## config.mk

```make
export PLATFORM = ihp-sg13g2
export DESIGN_NAME = x7408_padseq
export DESIGN_NICKNAME = d
export VERILOG_FILES = /design/src/rtl/x7408_padseq_pkg.sv /design/src/rtl/x7408_padseq_regfile.sv /design/src/rtl/x7408_padseq.sv
export SDC_FILE = /design/constraint.sdc
export NUM_CORES = 1
export LEC_CHECK = 0
export BUFFER_PORTS_ARGS = -buffer_cell sg13g2_buf_2
export CAP_MARGIN = 10
export CORE_MARGIN = 20
export CORE_UTILIZATION = 40
export CTS_CLUSTER_DIAMETER = 40
export DETAILED_ROUTE_END_ITERATION = 8
export PLACE_DENSITY = 0.68
export RECOVER_POWER = 50
export SYNTH_ARGS = -nofsm -noshare
export SYNTH_HDL_FRONTEND = slang
export SYNTH_HIERARCHICAL = 1
export SYNTH_SLANG_ARGS = --single-unit
```

## constraint.sdc

```tcl
create_clock -name i_clk -period 3.9 [get_ports i_clk]
set_input_delay 0.39 -clock i_clk [delete_from_list [all_inputs] [get_ports i_clk]]
set_output_delay 0.39 -clock i_clk [all_outputs]
set_load 0.01 [all_outputs]
```

## src/rtl/x7408_padseq_pkg.sv

```systemverilog
// x7408_padseq_pkg: sequencer state encoding and default geometry of the pad ring
package x7408_padseq_pkg;
  typedef enum logic [1:0] {IDLE, SEQ_ON, ON, SEQ_OFF} state_t;
  localparam int NPADS_DEF = 12;
  localparam int CFGW_DEF = 8;
  localparam int STAGGER_DEF = 4;
endpackage

```

## src/rtl/x7408_padseq_regfile.sv

```systemverilog
// x7408_padseq_regfile: per-pad cfg registers, one write port, flat read bus
module x7408_padseq_regfile
  import x7408_padseq_pkg::*;
#(
  parameter int NPADS = NPADS_DEF,
  parameter int CFGW = CFGW_DEF
) (
  input  logic                  i_clk,
  input  logic                  i_reset,
  input  logic                  i_we,
  input  logic [3:0]            i_addr,
  input  logic [CFGW-1:0]       i_data,
  output logic [NPADS*CFGW-1:0] o_rdata
);
  logic [NPADS*CFGW-1:0] r_mem;
  // addresses at or beyond NPADS match no slot and fall away
  always_ff @(posedge i_clk or posedge i_reset)
    if (i_reset) r_mem <= '0;
    else for (int i = 0; i < NPADS; i++) if (i_we && i_addr == 4'(i)) r_mem[i*CFGW +: CFGW] <= i_data;
  assign o_rdata = r_mem;
endmodule

```

## src/rtl/x7408_padseq.sv

```systemverilog
// x7408_padseq: staggered power-up/power-down sequencer for the GPIO pad ring
module x7408_padseq
  import x7408_padseq_pkg::*;
#(
  parameter int NPADS = NPADS_DEF,
  parameter int CFGW = CFGW_DEF,
  parameter int STAGGER = STAGGER_DEF
) (
  input  logic                  i_clk,
  input  logic                  i_reset,
  input  logic                  i_start,
  input  logic                  i_stop,
  input  logic [NPADS-1:0]      i_dir_mask,
  input  logic                  i_wr_valid,
  output logic                  o_wr_ready,
  input  logic [3:0]            i_wr_addr,
  input  logic [CFGW-1:0]       i_wr_data,
  output logic [NPADS-1:0]      o_pad_ie,
  output logic [NPADS-1:0]      o_pad_oen,
  output logic [NPADS*CFGW-1:0] o_pad_cfg,
  output logic                  o_busy,
  output logic                  o_done
);
  localparam int CW = (STAGGER > 1) ? $clog2(STAGGER) : 1;
  localparam int IW = (NPADS > 1) ? $clog2(NPADS) : 1;
  localparam logic [CW-1:0] RELOAD = CW'(STAGGER - 1);
  localparam logic [IW-1:0] LAST = IW'(NPADS - 1);
  state_t r_state, w_state_nxt;
  logic [NPADS-1:0] r_dir, r_en, w_dir_nxt, w_en_nxt;
  logic [CW-1:0] r_cnt, w_cnt_nxt;
  logic [IW-1:0] r_idx, w_idx_nxt;
  logic [NPADS*CFGW-1:0] w_cfg, w_cfg_nxt;
  logic w_we;
  assign o_wr_ready = (r_state == IDLE) || (r_state == ON);
  assign w_we = i_wr_valid && o_wr_ready;
  x7408_padseq_regfile #(.NPADS(NPADS), .CFGW(CFGW)) u_regfile (
    .i_clk(i_clk), .i_reset(i_reset), .i_we(w_we), .i_addr(i_wr_addr), .i_data(i_wr_data), .o_rdata(w_cfg)
  );
  // pad_cfg is registered from the post-write value so a write lands on the pad in the same cycle as the register
  for (genvar i = 0; i < NPADS; i++) begin : g_cfg
    assign w_cfg_nxt[i*CFGW +: CFGW] = !w_en_nxt[i] ? '0 :
      (w_we && i_wr_addr == 4'(i)) ? i_wr_data : w_cfg[i*CFGW +: CFGW];
  end
  // r_idx is the pad most recently enabled (SEQ_ON) or disabled (SEQ_OFF)
  always_comb begin
    w_state_nxt = r_state;
    w_dir_nxt = r_dir;
    w_en_nxt = r_en;
    w_cnt_nxt = r_cnt;
    w_idx_nxt = r_idx;
    case (r_state)
      IDLE: if (i_start) begin
        w_state_nxt = SEQ_ON;
        w_dir_nxt = i_dir_mask;
        w_en_nxt = NPADS'(1);
        w_idx_nxt = '0;
        w_cnt_nxt = RELOAD;
      end
      SEQ_ON: if (i_stop) begin
        w_state_nxt = SEQ_OFF;
        w_en_nxt[r_idx] = 1'b0;
        w_cnt_nxt = RELOAD;
      end else if (r_idx == LAST) w_state_nxt = ON;
      else if (r_cnt == '0) begin
        w_idx_nxt = r_idx + IW'(1);
        w_en_nxt[w_idx_nxt] = 1'b1;
        w_cnt_nxt = RELOAD;
      end else w_cnt_nxt = r_cnt - CW'(1);
      ON: if (i_stop) begin
        w_state_nxt = SEQ_OFF;
        w_en_nxt[LAST] = 1'b0;
        w_idx_nxt = LAST;
        w_cnt_nxt = RELOAD;
      end
      default: if (r_idx == '0) w_state_nxt = IDLE;
      else if (r_cnt == '0) begin
        w_idx_nxt = r_idx - IW'(1);
        w_en_nxt[w_idx_nxt] = 1'b0;
        w_cnt_nxt = RELOAD;
      end else w_cnt_nxt = r_cnt - CW'(1);
    endcase
  end
  always_ff @(posedge i_clk or posedge i_reset)
    if (i_reset) begin
      r_state <= IDLE;
      r_dir <= '0;
      r_en <= '0;
      r_cnt <= '0;
      r_idx <= '0;
      o_pad_ie <= '0;
      o_pad_oen <= '1;
      o_pad_cfg <= '0;
      o_busy <= 1'b0;
      o_done <= 1'b0;
    end else begin
      r_state <= w_state_nxt;
      r_dir <= w_dir_nxt;
      r_en <= w_en_nxt;
      r_cnt <= w_cnt_nxt;
      r_idx <= w_idx_nxt;
      o_pad_ie <= w_en_nxt & ~w_dir_nxt;
      o_pad_oen <= ~(w_en_nxt & w_dir_nxt);
      o_pad_cfg <= w_cfg_nxt;
      o_busy <= (w_state_nxt == SEQ_ON) || (w_state_nxt == SEQ_OFF);
      o_done <= w_state_nxt == ON;
    end
endmodule

```

# == Word level (Yosys, flattened, before mapping) ==
# Index checks and enable logic that the tools add are counted.
# word_totals
register_bits,250
inputBits,29
# classes
n_addsub,3
n_lt_le_gt_ge,6
eq_ne,24
muxes,62
n_bitwise,9
reduce_logical,25
# ops
cell,count
8-bit two-way mux,24
12-bit two-way mux,8
12-bit bitwise AND,4
12-bit NOT,4
11-bit one-hot mux with 3 select lines,1
4-bit two-way mux,7
2-bit two-way mux,11
4-bit equality test (second input constant),5
4-bit by 3-bit equality test with 1-bit output (second input constant),4
1-bit logical AND,16
4-bit by 5-bit less-than comparator with 1-bit output (second input constant),3
1-bit demux with 4-bit select,3
4-bit by 1-bit greater-or-equal comparator with 1-bit output (second input constant),3
12-bit bitwise OR,1
2-bit one-hot mux with 3 select lines,2
4-bit one-hot mux with 3 select lines,1
2-bit != test (second input constant),5
4-bit by 2-bit equality test with 1-bit output (second input constant),2
4-bit logical NOT,2
7-bit AND reduction,1
2-bit equality test (second input constant),3
4-bit by 1-bit adder with 4-bit output (second input constant),1
2-bit by 1-bit equality test with 1-bit output (second input constant),2
4-bit by 1-bit equality test with 1-bit output (second input constant),1
10 further kinds,15

# == Depth between registers and ports, before layout ==
# Gate-level depths: netlist of run 1.
# depth
depth_word,12
ltp_mapped,9

# == Cells and area by module ==
# The synthesis of run 1 kept the hierarchy.
# modules_own_cells
module,instances,cells_each,area_each_um2,seq_area_each_um2
x7408_padseq,1,637,12851.2,7495.3
x7408_padseq_regfile,1,221,6793.1,4702.9

# == Least setup slack after synthesis of run 1 ==
# No wires, ideal clock.
# synth_timing
kind,input -> register
from,input i_wr_valid
to,register u_regfile.r_mem[10] (netlist: u_regfile/o_rdata[10])
arrival_ns,1.235
t_required_ns,3.778
path_slack_ns,2.543
cell_stages,5
path_buffers,0
cell_sequence,nand2b_1 -> inv_1 -> nand3b_1 -> nor3_2 -> mux2_1
# synth_via
elab_chain_len,3
# synth_rtl
element,line,rtl
from (decl),x7408_padseq.sv:14,"input logic i_wr_valid,"
1-bit logical AND,x7408_padseq.sv:35,assign w_we = i_wr_valid && o_wr_ready;
via w_we,x7408_padseq.sv:33,logic w_we;
1-bit logical AND,x7408_padseq_regfile.sv:19,else for (int i = 0; i < NPADS; i++) if (i_we && i_addr == 4'(i)) r_mem[i*CFGW +: CFGW] <= i_data;
8-bit two-way mux,n/a,
to (signal assigned),x7408_padseq_regfile.sv:18,if (i_reset) r_mem <= '0;
to (decl),x7408_padseq_regfile.sv:15,logic [NPADS*CFGW-1:0] r_mem;
# The timed path passes the listed nets, and every way through them passes these cells.
# A chain may end at the register's enable or synchronous reset.

# == Worst setup path after layout of run 1 ==
# layout_timing
from,register r_cnt[0]
to,register o_pad_cfg[66]
# layout_via
elab_chain_len,6
elab_cells_between_ends,8
# layout_rtl
element,line,rtl
from (decl),x7408_padseq.sv:30,"logic [CW-1:0] r_cnt, w_cnt_nxt;"
from (signal assigned),x7408_padseq.sv:99,r_cnt <= w_cnt_nxt;
2-bit logical NOT (*),"x7408_padseq.sv:64, x7408_padseq.sv:76",
12-bit two-way mux,x7408_padseq.sv:64,else if (r_cnt == '0) begin
12-bit two-way mux,x7408_padseq.sv:63,end else if (r_idx == LAST) w_state_nxt = ON;
12-bit two-way mux,x7408_padseq.sv:59,SEQ_ON: if (i_stop) begin
11-bit one-hot mux with 3 select lines (*),x7408_padseq.sv:51,case (r_state)
8-bit two-way mux (*),x7408_padseq.sv:41,assign w_cfg_nxt[i*CFGW +: CFGW] = !w_en_nxt[i] ? '0 :
via w_cfg_nxt[66],x7408_padseq.sv:32,"logic [NPADS*CFGW-1:0] w_cfg, w_cfg_nxt;"
to (signal assigned),x7408_padseq.sv:103,o_pad_cfg <= w_cfg_nxt;
to (decl),x7408_padseq.sv:20,"output logic [NPADS*CFGW-1:0] o_pad_cfg,"
# The timed path passes the listed nets; every way through them passes the cells marked *.

==> results of run 1 <==
## layout by cell type, fill, tap and decap left out, drive strengths merged
cell,synthesis,routed
inv,25,44
nor2,33,33
mux2,188,188
dfrbpq,249,249
or2,3,3
nand2,40,40
or4,1,1
a221oi,8,8
or3,3,3
nor2b,16,16
and3,3,3
nand4,7,7
nand2b,17,17
and2,97,97
buf,62,327
nor3,14,14
o21ai,10,10
a21oi,34,34
a21o,4,4
nor4,11,11
nand3,25,25
xnor2,1,1
nand3b,2,2
a22oi,5,5
## stage by stage
stage / power, mW / utilization (%) / hold WS, ps
global route: 7.814 / 50.03 / 190.9
CTS: 7.651 / 50.50 / 194.2
finish: 7.629 / 50.03 / 225.1
global placement: 4.364 / 44.21 / 261.7
floorplan: 4.255 / - / 237.0
detailed placement: 4.374 / 44.21 / 260.8
## area by class of cell
| type | instances | area (sq um) |
|---|---|---|
| multi-input cells | 522 | 6628 |
| inverters | 25 | 136.1 |
| fillers | 2613 | 23820 |
| clock inverters | 19 | 163.3 |
| repair buffers | 254 | 1894 |
| flip-flops and latches | 249 | 12200 |
| clock buffers | 73 | 2832 |
## power breakdown
group / internal (mW) / switching [mW] / total (mW)
combinational: 0.235 / 0.315 / 0.550
sequential: 3.72 / 0.0778 / 3.80
clock: 2.33 / 0.945 / 3.28
## path summary, 6_finish.rpt
kind / start / end / slack (ps) / depth (start not counted)
worst max-delay path: r_cnt[0] / o_pad_cfg[66] / 2100 / 6
worst min-delay path: i_stop / o_done / 230 / 2
worst max register to register: r_cnt[0] / o_pad_cfg[66] / 2100 / 6
worst min register to register: r_dir[6] / o_pad_ie[6] / 270 / 1
max in group asynchronous: i_reset / o_pad_ie[8] / 2430 / 6
min in group asynchronous: i_reset / u_regfile/o_rdata[9] / 460 / 2
## synthesized netlist by cell type, types with 2 or more instances
| library cell | n |
|---|---|
| buf_4 | 14 |
| mux2_2 | 4 |
| and2_1 | 97 |
| o21ai_1 | 10 |
| buf_1 | 24 |
| mux2_1 | 184 |
| nand4_1 | 7 |
| nand2_1 | 40 |
| and3_1 | 3 |
| or3_1 | 3 |
| dfrbpq_1 | 249 |
| buf_8 | 6 |
| nor4_2 | 4 |
| a21oi_1 | 33 |
| a21o_1 | 4 |
| nor3_2 | 9 |
| a221oi_1 | 8 |
| nand3b_1 | 2 |
| or2_1 | 3 |
| buf_2 | 18 |
| nand2b_2 | 4 |
| nor2_1 | 24 |
| nand3_1 | 25 |
| a22oi_1 | 5 |
| nor3_1 | 5 |
| nor2b_1 | 15 |
| nand2b_1 | 13 |
| inv_1 | 25 |
| nor2_2 | 9 |
| nor4_1 | 7 |
## logic make-up (layout without fill, tap and decap cells)
group / count (synthesis) / in the layout / synth area share (%)
flip-flops: 249 / 249 / 62.10
buffers and inverters: 87 / 371 / 4.166
AND/OR/NAND/NOR: 272 / 272 / 13.08
XOR/XNOR: 1 / 1 / 0.07389
AO/OA/AOI/OAI: 61 / 61 / 3.186
multiplexers: 188 / 188 / 17.40
## sequential cells by signal, indices dropped and copies added (netlist names)
| name | flops |
|---|---|
| o_pad_cfg | 96 |
| r_en | 12 |
| r_dir | 12 |
| o_pad_oen | 12 |
| o_done | 1 |
| r_state | 1 |
| o_busy | 1 |
| r_cnt | 2 |
| r_idx | 4 |
| u_regfile/o_rdata | 96 |
| o_pad_ie | 12 |
## metal layers
| layer | global-route usage (%) | share of wire (%) | vias up | wire length (um) |
|---|---|---|---|---|
| Metal5 | 0 | 0.0078 | - | 3 |
| Metal4 | 0.08824 | 1.9 | 2 | 731 |
| Metal3 | 12.09 | 46 | 133 | 17550 |
| Metal2 | 17.83 | 52 | 3302 | 20160 |
| Metal1 | - | - | 3666 | - |
## critical path, delay by kind of cell, from the launching register on
family	cells	cell delay [ps]
compound gates	2	510
buf+inv	1	280
flops	1	220
simple gates	3	670
==> impl_metrics.csv, run 1 <==
group,metric,value,unit
status,outcome,"complete, no violations",
sta,max_freq,556.7,MHz
cells_and_area,n_antenna_cell,0,
sta,slew_viol_final,0,
logic_synthesis,synth_area_leaders,"dfrbpq_1 (62%), mux2_1 (17%), and2_1 (4.5%)",
drt,postRouteWirelength,38450,um
cells_and_area,final_cell_area,0.02385,sq mm
floorplan,die-width,261.6,um
sta,fin_setup_tns,0,ps
drt,vias_per_cell,6.220,
cells_and_area,fin_cells,1142,
drt,firstDrtPassIters,4,
logic_synthesis,synth_nets,887,
clocking,cts_resized,0,
sta,tightest_slew,579.0,ps
sta,setup_slack,2104,ps
drt,ant_nets,0,
sta,final-setup-viol-count,0,
global_route,grt_pass1_wl,57950,um
critical_path,critical_path_arrival,1990,ps
clocking,cts_setup_buffers,0,
logic_synthesis,synth_top_flop_cell,"dfrbpq_1",
global_route,grt_start_max_net_pins,9,
cells_and_area,drive_gt1_share,12.96,%
clocking,ctsHtreeMaxLevel,3,
critical_path,criticalPathCategory,"flip-flop to flip-flop",
critical_path,path_max_fanout,8,
clocking,cts_buffers,56,
critical_path,crit_path_start_kind,"flip-flop",
global_route,overflow,0,
floorplan,core,0.04768,sq mm
run,maxCapViolations,0,
clocking,clk_path_buf_depth,3,
floorplan,die_h,261.6,um
power_and_ir_drop,power.density,319.8,mW/mm^2
clocking,clockRootBuffer,"buf_8",
sta,clock-skew-final,5.850,ps
global_route,antenna_found_initial,0,
floorplan,tap_cells,0,
floorplan,initial_core_util,41.20,%
critical_path,slowest_stage,"a221oi_1",
sta,period_needed,1796,ps
logic_synthesis,ys_ff_latch,249,
critical_path,crit_chain,"or2_1 > nor4_2 > a21oi_1 > a221oi_1 > buf_1 > and2_1",
logic_synthesis,yosysTopAreaCell,"dfrbpq_1",
placement,place_ws,1967,ps
critical_path,max_stage_delay,370,ps
logic_synthesis,synth_top_area_share,62.10,%
cells_and_area,fin_nets,1137,
global_route,globalRouteTotalUtil,7.355,%
floorplan,die_area,0.06844,sq mm
drt,via_count,7103,
logic_synthesis,synth.avg_cell_area,22.90,sq um
power_and_ir_drop,max-vdd-ir-drop,3.558,mV
clocking,holdBufCountCts,0,
sta,slew_headroom,76.91,%
cells_and_area,syn2layout_area_growth,21.42,%
placement,dp_hpwl,28770,um
floorplan,pin_count,152,
drt,detail_route.wl_per_cell,33.67,um
placement,post_dp_cell_area,0.02108,sq mm
clocking,cts.sinks,249,
sta,grt_setup_unrepaired,"no",
placement,numPortBuffers,151,
clocking,clk_latency,310,ps
placement,place_congestion,0.5270,
logic_synthesis,ys_types,34,
global_route,grt_pass1_vias,7759,
power_and_ir_drop,p_leak,1659,nW
min_path,hold_path_class,"input port to flip-flop",
logic_synthesis,ys_warn_count,4,
sta,period_share,46.06,%
floorplan,rows,57,
logic_synthesis,ys_seq_area_share,62.10,%
clocking,cts_tree,"done",
logic_synthesis,synth.cell_area,0.01964,sq mm
sta,hold_viol_final,0,
sta,drv_fanout,0,
placement,dp_cells,1050,
drt,drt_iter0_markers,274,
critical_path,required,4090,ps
clocking,path_clk_slew,20,ps
logic_synthesis,synthCells,858,
critical_path,endpoint_kind,"flip-flop",
drt,drc_errors,0,
(Power assumes the default switching activity.)
==> run 2, diff against run 1 <==
--- a/config.mk
+++ b/config.mk
@@ -5,13 +5,14 @@
 export SDC_FILE = /design/constraint.sdc
 export NUM_CORES = 1
 export LEC_CHECK = 0
+export ABC_AREA = 1
 export BUFFER_PORTS_ARGS = -buffer_cell sg13g2_buf_2
 export CAP_MARGIN = 10
 export CORE_MARGIN = 20
 export CORE_UTILIZATION = 40
 export CTS_CLUSTER_DIAMETER = 40
 export DETAILED_ROUTE_END_ITERATION = 8
-export PLACE_DENSITY = 0.68
+export PLACE_DENSITY = 0.7
 export RECOVER_POWER = 50
 export SYNTH_ARGS = -nofsm -noshare
 export SYNTH_HDL_FRONTEND = slang
==> constraint.sdc (replaced) <==
create_clock -name i_clk -period 1.4 [get_ports i_clk]
set_input_delay 0.14 -clock i_clk [delete_from_list [all_inputs] [get_ports i_clk]]
set_output_delay 0.14 -clock i_clk [all_outputs]
set_load 0.01 [all_outputs]
==> run 2 against run 1 <==
Effect of this change: global-route usage rose by 0.91 points; clock power grew to 2.9 times the previous value; clock-buffer cell count stayed put; setup slack worse by 2000 ps; combinational power grew to 7.2 times the previous value; utilization increased by 0.84 points; sequential share of layout area down 3.9 points; first-iteration DRC count rose by 120%; cell count up 39%; clock skew grew 2.8 ps; fmax rose by 39%; total power rose to 3.4 times the previous value; critical endpoint is now o_pad_cfg[59]; largest cell class unchanged; largest power group unchanged; highest routed layer is now Metal4.
==> impl_metrics.csv, run 2 <==
group,metric,value,unit
clocking,clockRootBuffer,"buf_8",
placement,place_ws,15.93,ps
drt,postRouteWirelength,46120,um
floorplan,die_area,0.07182,sq mm
logic_synthesis,synthCells,1233,
placement,numPortBuffers,151,
global_route,globalRouteTotalUtil,8.266,%
run,maxCapViolations,0,
global_route,grt_pass1_vias,9287,
critical_path,crit_start,"r_idx[2]",
critical_path,crit_path_start_kind,"flip-flop",
critical_path,r2r-end,"o_pad_cfg[59]",
drt,ant_nets,0,
global_route,overflow,0,
min_path,hp-start,"i_dir_mask[0]",
status,outcome,"complete, no violations",
critical_path,path_max_fanout,8,
drt,detail_route.wl_per_cell,28.99,um
sta,period_needed,1289,ps
sta,tightest_slew,283.7,ps
critical_path,crit-reg2reg-launch,"r_idx[2]",
global_route,grt_pass1_wl,68440,um
logic_synthesis,synth_area_leaders,"dfrbpq_1 (59%), nor2_1 (7.2%), nand2_1 (6.7%)",
drt,via_count,9446,
clocking,clk_path_buf_depth,3,
sta,fin_hold_ws,63.84,ps
clocking,cts.sinks,249,
sta,slew_headroom,88.68,%
cells_and_area,drive_gt1_share,19.36,%
min_path,min_to,"r_dir[0]",
min_path,min_path_cells,3,
critical_path,r2r_slack,110,ps
logic_synthesis,ys_types,32,
clocking,cts_buffers,56,
floorplan,die-width,268.0,um
logic_synthesis,ys_warn_count,4,
sta,slew_viol_final,0,
logic_synthesis,synth_top_area_share,58.67,%
logic_synthesis,synth_nets,1262,
logic_synthesis,yosysMostFrequentCell,"dfrbpq_1",
clocking,path_clk_slew,20,ps
cells_and_area,n_antenna_cell,0,
drt,drt_iter0_markers,590,
floorplan,die_h,268.0,um
drt,drc_errors,0,
logic_synthesis,synth_top_flop_cell,"dfrbpq_1",
power_and_ir_drop,power.density,1007,mW/mm^2
logic_synthesis,synth.cell_area,0.02079,sq mm
critical_path,endpoint_kind,"flip-flop",
cells_and_area,fin_nets,1587,
cells_and_area,syn2layout_area_growth,24.16,%
sta,final-setup-viol-count,0,
cells_and_area,layout_common_cells,"dfrbpq_1 (246), buf_1 (208), nor2_1 (204)",
logic_synthesis,ys_seq_area_share,58.67,%
sta,grt_setup_unrepaired,"yes",
critical_path,required,1580,ps
global_route,antenna_found_initial,0,
power_and_ir_drop,p_leak,1745,nW
sta,setup_slack,110.5,ps
floorplan,initial_core_util,40.97,%
floorplan,core,0.05074,sq mm
sta,clock-skew-final,8.692,ps
floorplan,pin_count,152,
sta,period_share,92.11,%
floorplan,rows,59,
power_and_ir_drop,power.total,26.00,mW
floorplan,tap_cells,0,
logic_synthesis,synth.avg_cell_area,16.86,sq um
sta,drv_fanout,0,
placement,dp_hpwl,35350,um
placement,place_congestion,0.5313,
logic_synthesis,yosysTopAreaCell,"dfrbpq_1",
sta,hold_viol_final,0,
global_route,grt_start_max_net_pins,9,
clocking,cts_tree,"done",
critical_path,reg2reg_depth,7,
critical_path,critical_path_arrival,1470,ps
logic_synthesis,ys_ff_latch,249,
power_and_ir_drop,max-vdd-ir-drop,69.05,mV
critical_path,criticalPathCategory,"flip-flop to flip-flop",
cells_and_area,layout_commonest_cell,"dfrbpq_1",
cells_and_area,n_fill_cell,2814,
drt,vias_per_cell,5.937,
clocking,clk_latency,320,ps
drt,firstDrtPassIters,5,
min_path,hold_path_class,"input port to flip-flop",
logic_synthesis,synth_commonest_cells,"dfrbpq_1 (249), nor2_1 (205), nand2_1 (192)",
sta,max_freq,775.5,MHz
clocking,ctsHtreeMaxLevel,3,
==> run 2: cell types whose count changed after synthesis, moves of 14 or more <==
cell / previous run / this run
mux2_1: 184 / 0
nand2_1: 40 / 192
o21ai_1: 10 / 32
inv_1: 25 / 82
and2_1: 97 / 1
nor2_1: 24 / 205
nand2_2: 0 / 36
buf_4: 14 / 30
buf_8: 6 / 20
a21oi_1: 33 / 125
nand3_1: 25 / 82
nor3_1: 5 / 51
==> run 2: worst max-delay path by stage <==
| stage | endpoint | slack (ps) |
|---|---|---|
| after floorplan | o_pad_cfg[29] | 190 |
| after global placement | o_pad_cfg[6] | -20 |
| after detailed placement | o_pad_cfg[39] | 20 |
| after CTS | o_pad_cfg[39] | 10 |
| after global routing | o_pad_cfg[35] | -2 |
| final | o_pad_cfg[59] | 110 |
==> run 2: layout make-up <==
class | instances | area, sq um | area share, %
sequential | 249 | 12200 | 47.28
multi-input combinational | 815 | 6960 | 26.96
timing repair buffer | 345 | 2994 | 11.60
clock buffer | 73 | 2985 | 11.56
inverter | 91 | 531.6 | 2.059
clock inverter | 18 | 139.7 | 0.5412
==> run 2: worst max-delay path, stage by stage, from the launching register on <==
cell and delay [ps]:
dfrbpq_1 280, buf_1 140, nand4_1 160, nor2_1 110
a21oi_1 80, nand2b_2 150, buf_4 130, nor2_1 90
==> run 2: repair_timing <==
action	in CTS	in global routing
setup endpoints to repair	0	123
resized for setup	0	17
setup buffers	0	12
hold buffers	1	0
hold endpoints to repair	1	0
==> run 2: cells by family after synthesis <==
| kind of cell | share of synthesized area, % |
|---|---|
| xor gates and xnor gates | 0.2793 |
| DFF | 58.67 |
| AOI/OAI and AO/OA | 7.592 |
| and+or+nand+nor | 25.33 |
| buffers and inverters | 8.125 |
==> run 2: per-stage QoR <==
step / util [%] / instance area [sq um] / TNS [ps] / instances
after CTS: 50.85 / 25800 / 0 / 1580
after floorplan: - / 20800 / 0 / 1233
after global routing: 50.87 / 25810 / -3.584 / 1591
after detailed placement: 44.66 / 22660 / 0 / 1488
after global placement: 44.66 / 22660 / -91.94 / 1488
final: 50.87 / 25810 / 0 / 1591
==> run 2: routing by layer <==
metal   track usage, %  wire length, um
Metal5               0                0
Metal4          0.3219             1826
Metal3           13.44            20990
Metal2           20.00            23300
==> run 2: report_power, final <==
group	total, mW	switching (mW)	internal [mW]
Sequential	12.5	0.624	11.9
Combinational	3.96	2.40	1.55
Clock	9.50	2.67	6.83
==> run 3, diff against run 2 <==
--- a/config.mk
+++ b/config.mk
@@ -5,15 +5,15 @@
 export SDC_FILE = /design/constraint.sdc
 export NUM_CORES = 1
 export LEC_CHECK = 0
-export ABC_AREA = 1
 export BUFFER_PORTS_ARGS = -buffer_cell sg13g2_buf_2
 export CAP_MARGIN = 10
 export CORE_MARGIN = 20
 export CORE_UTILIZATION = 40
 export CTS_CLUSTER_DIAMETER = 40
 export DETAILED_ROUTE_END_ITERATION = 8
-export PLACE_DENSITY = 0.7
+export PLACE_DENSITY = 0.71
 export RECOVER_POWER = 50
+export SLEW_MARGIN = 20
 export SYNTH_ARGS = -nofsm -noshare
 export SYNTH_HDL_FRONTEND = slang
 export SYNTH_HIERARCHICAL = 1
==> run 3 against run 2 <==
Effect of this change: sequential power decreased by 15%; die area decreased by 4.7%; register-to-register slack got worse by 30 ps; critical path depth unchanged; design area decreased by 3.8%; flip-flop and latch count unchanged.
==> impl_metrics.csv, run 3 (same netlist as run 1, synthesis figures left out) <==
group,metric,value,unit
status,outcome,"complete, no violations",
clocking,path_clk_slew,30,ps
drt,ant_nets,0,
sta,period_share,94.22,%
drt,metal4WireLength,917,um
placement,dp_hpwl,30250,um
drt,metal2_length,21000,um
cells_and_area,fin_nets,1216,
drt,vias_per_cell,6.106,
sta,tightest_slew,303.6,ps
drt,via_count,7456,
cells_and_area,syn2layout_area_growth,26.45,%
sta,grt_setup_unrepaired,"yes",
power_and_ir_drop,max-vdd-ir-drop,8.228,mV
placement,place_ws,-47.82,ps
clocking,ctsHtreeMaxLevel,3,
sta,fin_hold_ws,30.47,ps
critical_path,crit_chain,"buf_2 > nor2_2 > and2_1 > a21oi_1 > or3_1 > buf_8 > a21oi_1",
sta,clock-skew-final,7.018,ps
run,maxCapViolations,0,
global_route,globalRouteTotalUtil,7.647,%
critical_path,timing.critical_path.mode_cell,"a21oi_1",
sta,slew_viol_final,0,
cells_and_area,multi_input_area,0.006697,sq mm
min_path,hold_path_class,"input port to flip-flop",
drt,dr_wl_metal3,18530,um
cells_and_area,drive_gt1_share,22.52,%
drt,detail_route.wl_per_cell,33.13,um
drt,highest_layer,"Metal5",
clocking,clockRootBuffer,"buf_8",
floorplan,rows,57,
cells_and_area,n_antenna_cell,0,
critical_path,critical_path_arrival,1490,ps
drt,drc_errors,0,
sta,hold_viol_final,0,
sta,period_needed,1319,ps
power_and_ir_drop,power.density,860.4,mW/mm^2
floorplan,pin_count,152,
sta,drv_fanout,0,
cells_and_area,layout_common_cells,"dfrbpq_1 (248), buf_1 (185), mux2_1 (184)",
global_route,overflow,0,
floorplan,die_h,261.6,um
critical_path,criticalPathCategory,"flip-flop to flip-flop",
critical_path,endpoint_kind,"flip-flop",
clocking,cts_tree,"done",
critical_path,crit_path_start_kind,"flip-flop",
critical_path,max_stage_delay,220,ps
drt,postRouteWirelength,40450,um
drt,drt_iter0_markers,353,
critical_path,slowest_stage,"dfrbpq_1",
sta,max_freq,758.1,MHz
critical_path,path_max_fanout,8,
clocking,cts.sinks,249,
cells_and_area,seqCellArea,0.01220,sq mm
sta,final-setup-viol-count,0,
critical_path,required,1570,ps
global_route,grt_pass1_wl,59950,um
cells_and_area,n_fill_cell,2556,
floorplan,die-width,261.6,um
global_route,grt_pass1_vias,7963,
clocking,cts_buffers,57,
floorplan,tap_cells,0,
floorplan,core,0.04768,sq mm
drt,firstDrtPassIters,5,
cells_and_area,layout_commonest_cell,"dfrbpq_1",
placement,numPortBuffers,151,
clocking,clk_latency,320,ps
global_route,antenna_found_initial,0,
sta,setup_slack,80.98,ps
clocking,clk_path_buf_depth,3,
global_route,grt_start_max_net_pins,9,
floorplan,die_area,0.06844,sq mm
placement,place_congestion,0.5646,
sta,slew_headroom,87.89,%
floorplan,initial_core_util,41.20,%
power_and_ir_drop,p_leak,1615,nW
-- run 3: changes by cell type in the layout (fill, tap and decap cells not counted), moves of 12 or more --
cell	delta
buf_2	+24
nand3_1	-57
buf_4	-14
a21oi_1	-94
mux2_1	+184
nand2_1	-151
nor2b_1	-12
buf_1	-23
and2_1	+95
o21ai_1	-22
inv_1	-54
nor3_1	-45
nand2_2	-37
nor2_1	-181
-- run 3: layer usage --
layer	GRT usage, %	vias up
Metal1	-	3833
Metal2	18.69	3479
Metal3	12.51	142
Metal4	0.01891	2
Metal5	0	-
-- run 3: metrics by stage --
| stage | setup TNS [ps] | util (%) | power (mW) | instances | cell area, sq um |
|---|---|---|---|---|---|
| 5_1_grt | -88.52 | 52.10 | 21.91 | 1221 | 24840 |
| 2_1_floorplan | 0 | - | 11.81 | 858 | 19650 |
| 3_5_place_dp | -543.8 | 45.87 | 12.34 | 1121 | 21870 |
| 4_1_cts | 0 | 52.25 | 21.39 | 1218 | 24910 |
| 3_3_place_gp | -38.71 | 45.87 | 12.32 | 1121 | 21870 |
| 6_report | 0 | 52.10 | 21.37 | 1221 | 24840 |
-- run 3: area by class of cell --
| cell class | count | share of cell area, % |
|---|---|---|
| repair buffers | 332 | 11.41 |
| clock buffers | 68 | 11.28 |
| inverters | 25 | 0.5551 |
| multi-input cells | 522 | 26.96 |
| clock inverters | 25 | 0.6866 |
| flip-flops and latches | 249 | 49.11 |
-- run 3: path summary, 6_finish.rpt --
check                                         to           from  cells past startpoint  slack (ps)
max                                o_pad_cfg[13]       r_idx[1]                      7          80
min                                     r_dir[3]  i_dir_mask[3]                      3          30
max reg2reg                        o_pad_cfg[13]       r_idx[1]                      7          80
min reg2reg                          o_pad_ie[4]       r_dir[4]                      1         260
max in group asynchronous          o_pad_cfg[36]        i_reset                      5         310
min in group asynchronous  u_regfile/o_rdata[68]        i_reset                      2         110
-- run 3: power breakdown --
part           total, mW  switching, mW  internal, mW
combinational       1.76          0.968         0.789
sequential          10.6          0.197          10.4
clock               9.05           2.62          6.43
-- run 3: critical path: cells and delay by family, from the launching register on --
| kind | cells | cell delay [ps] |
|---|---|---|
| compound gates | 2 | 190 |
| buf+inv | 2 | 250 |
| flops | 1 | 220 |
| simple gates | 3 | 500 |
-- run 3: timing repair --
action,4_1_cts,5_1_grt
cloned,0,0
endpoints found under the hold margin,2,0
gates resized for setup,2,22
setup buffers,2,3
pin swaps,0,3
hold buffers,2,0
endpoints found under the setup margin,16,84
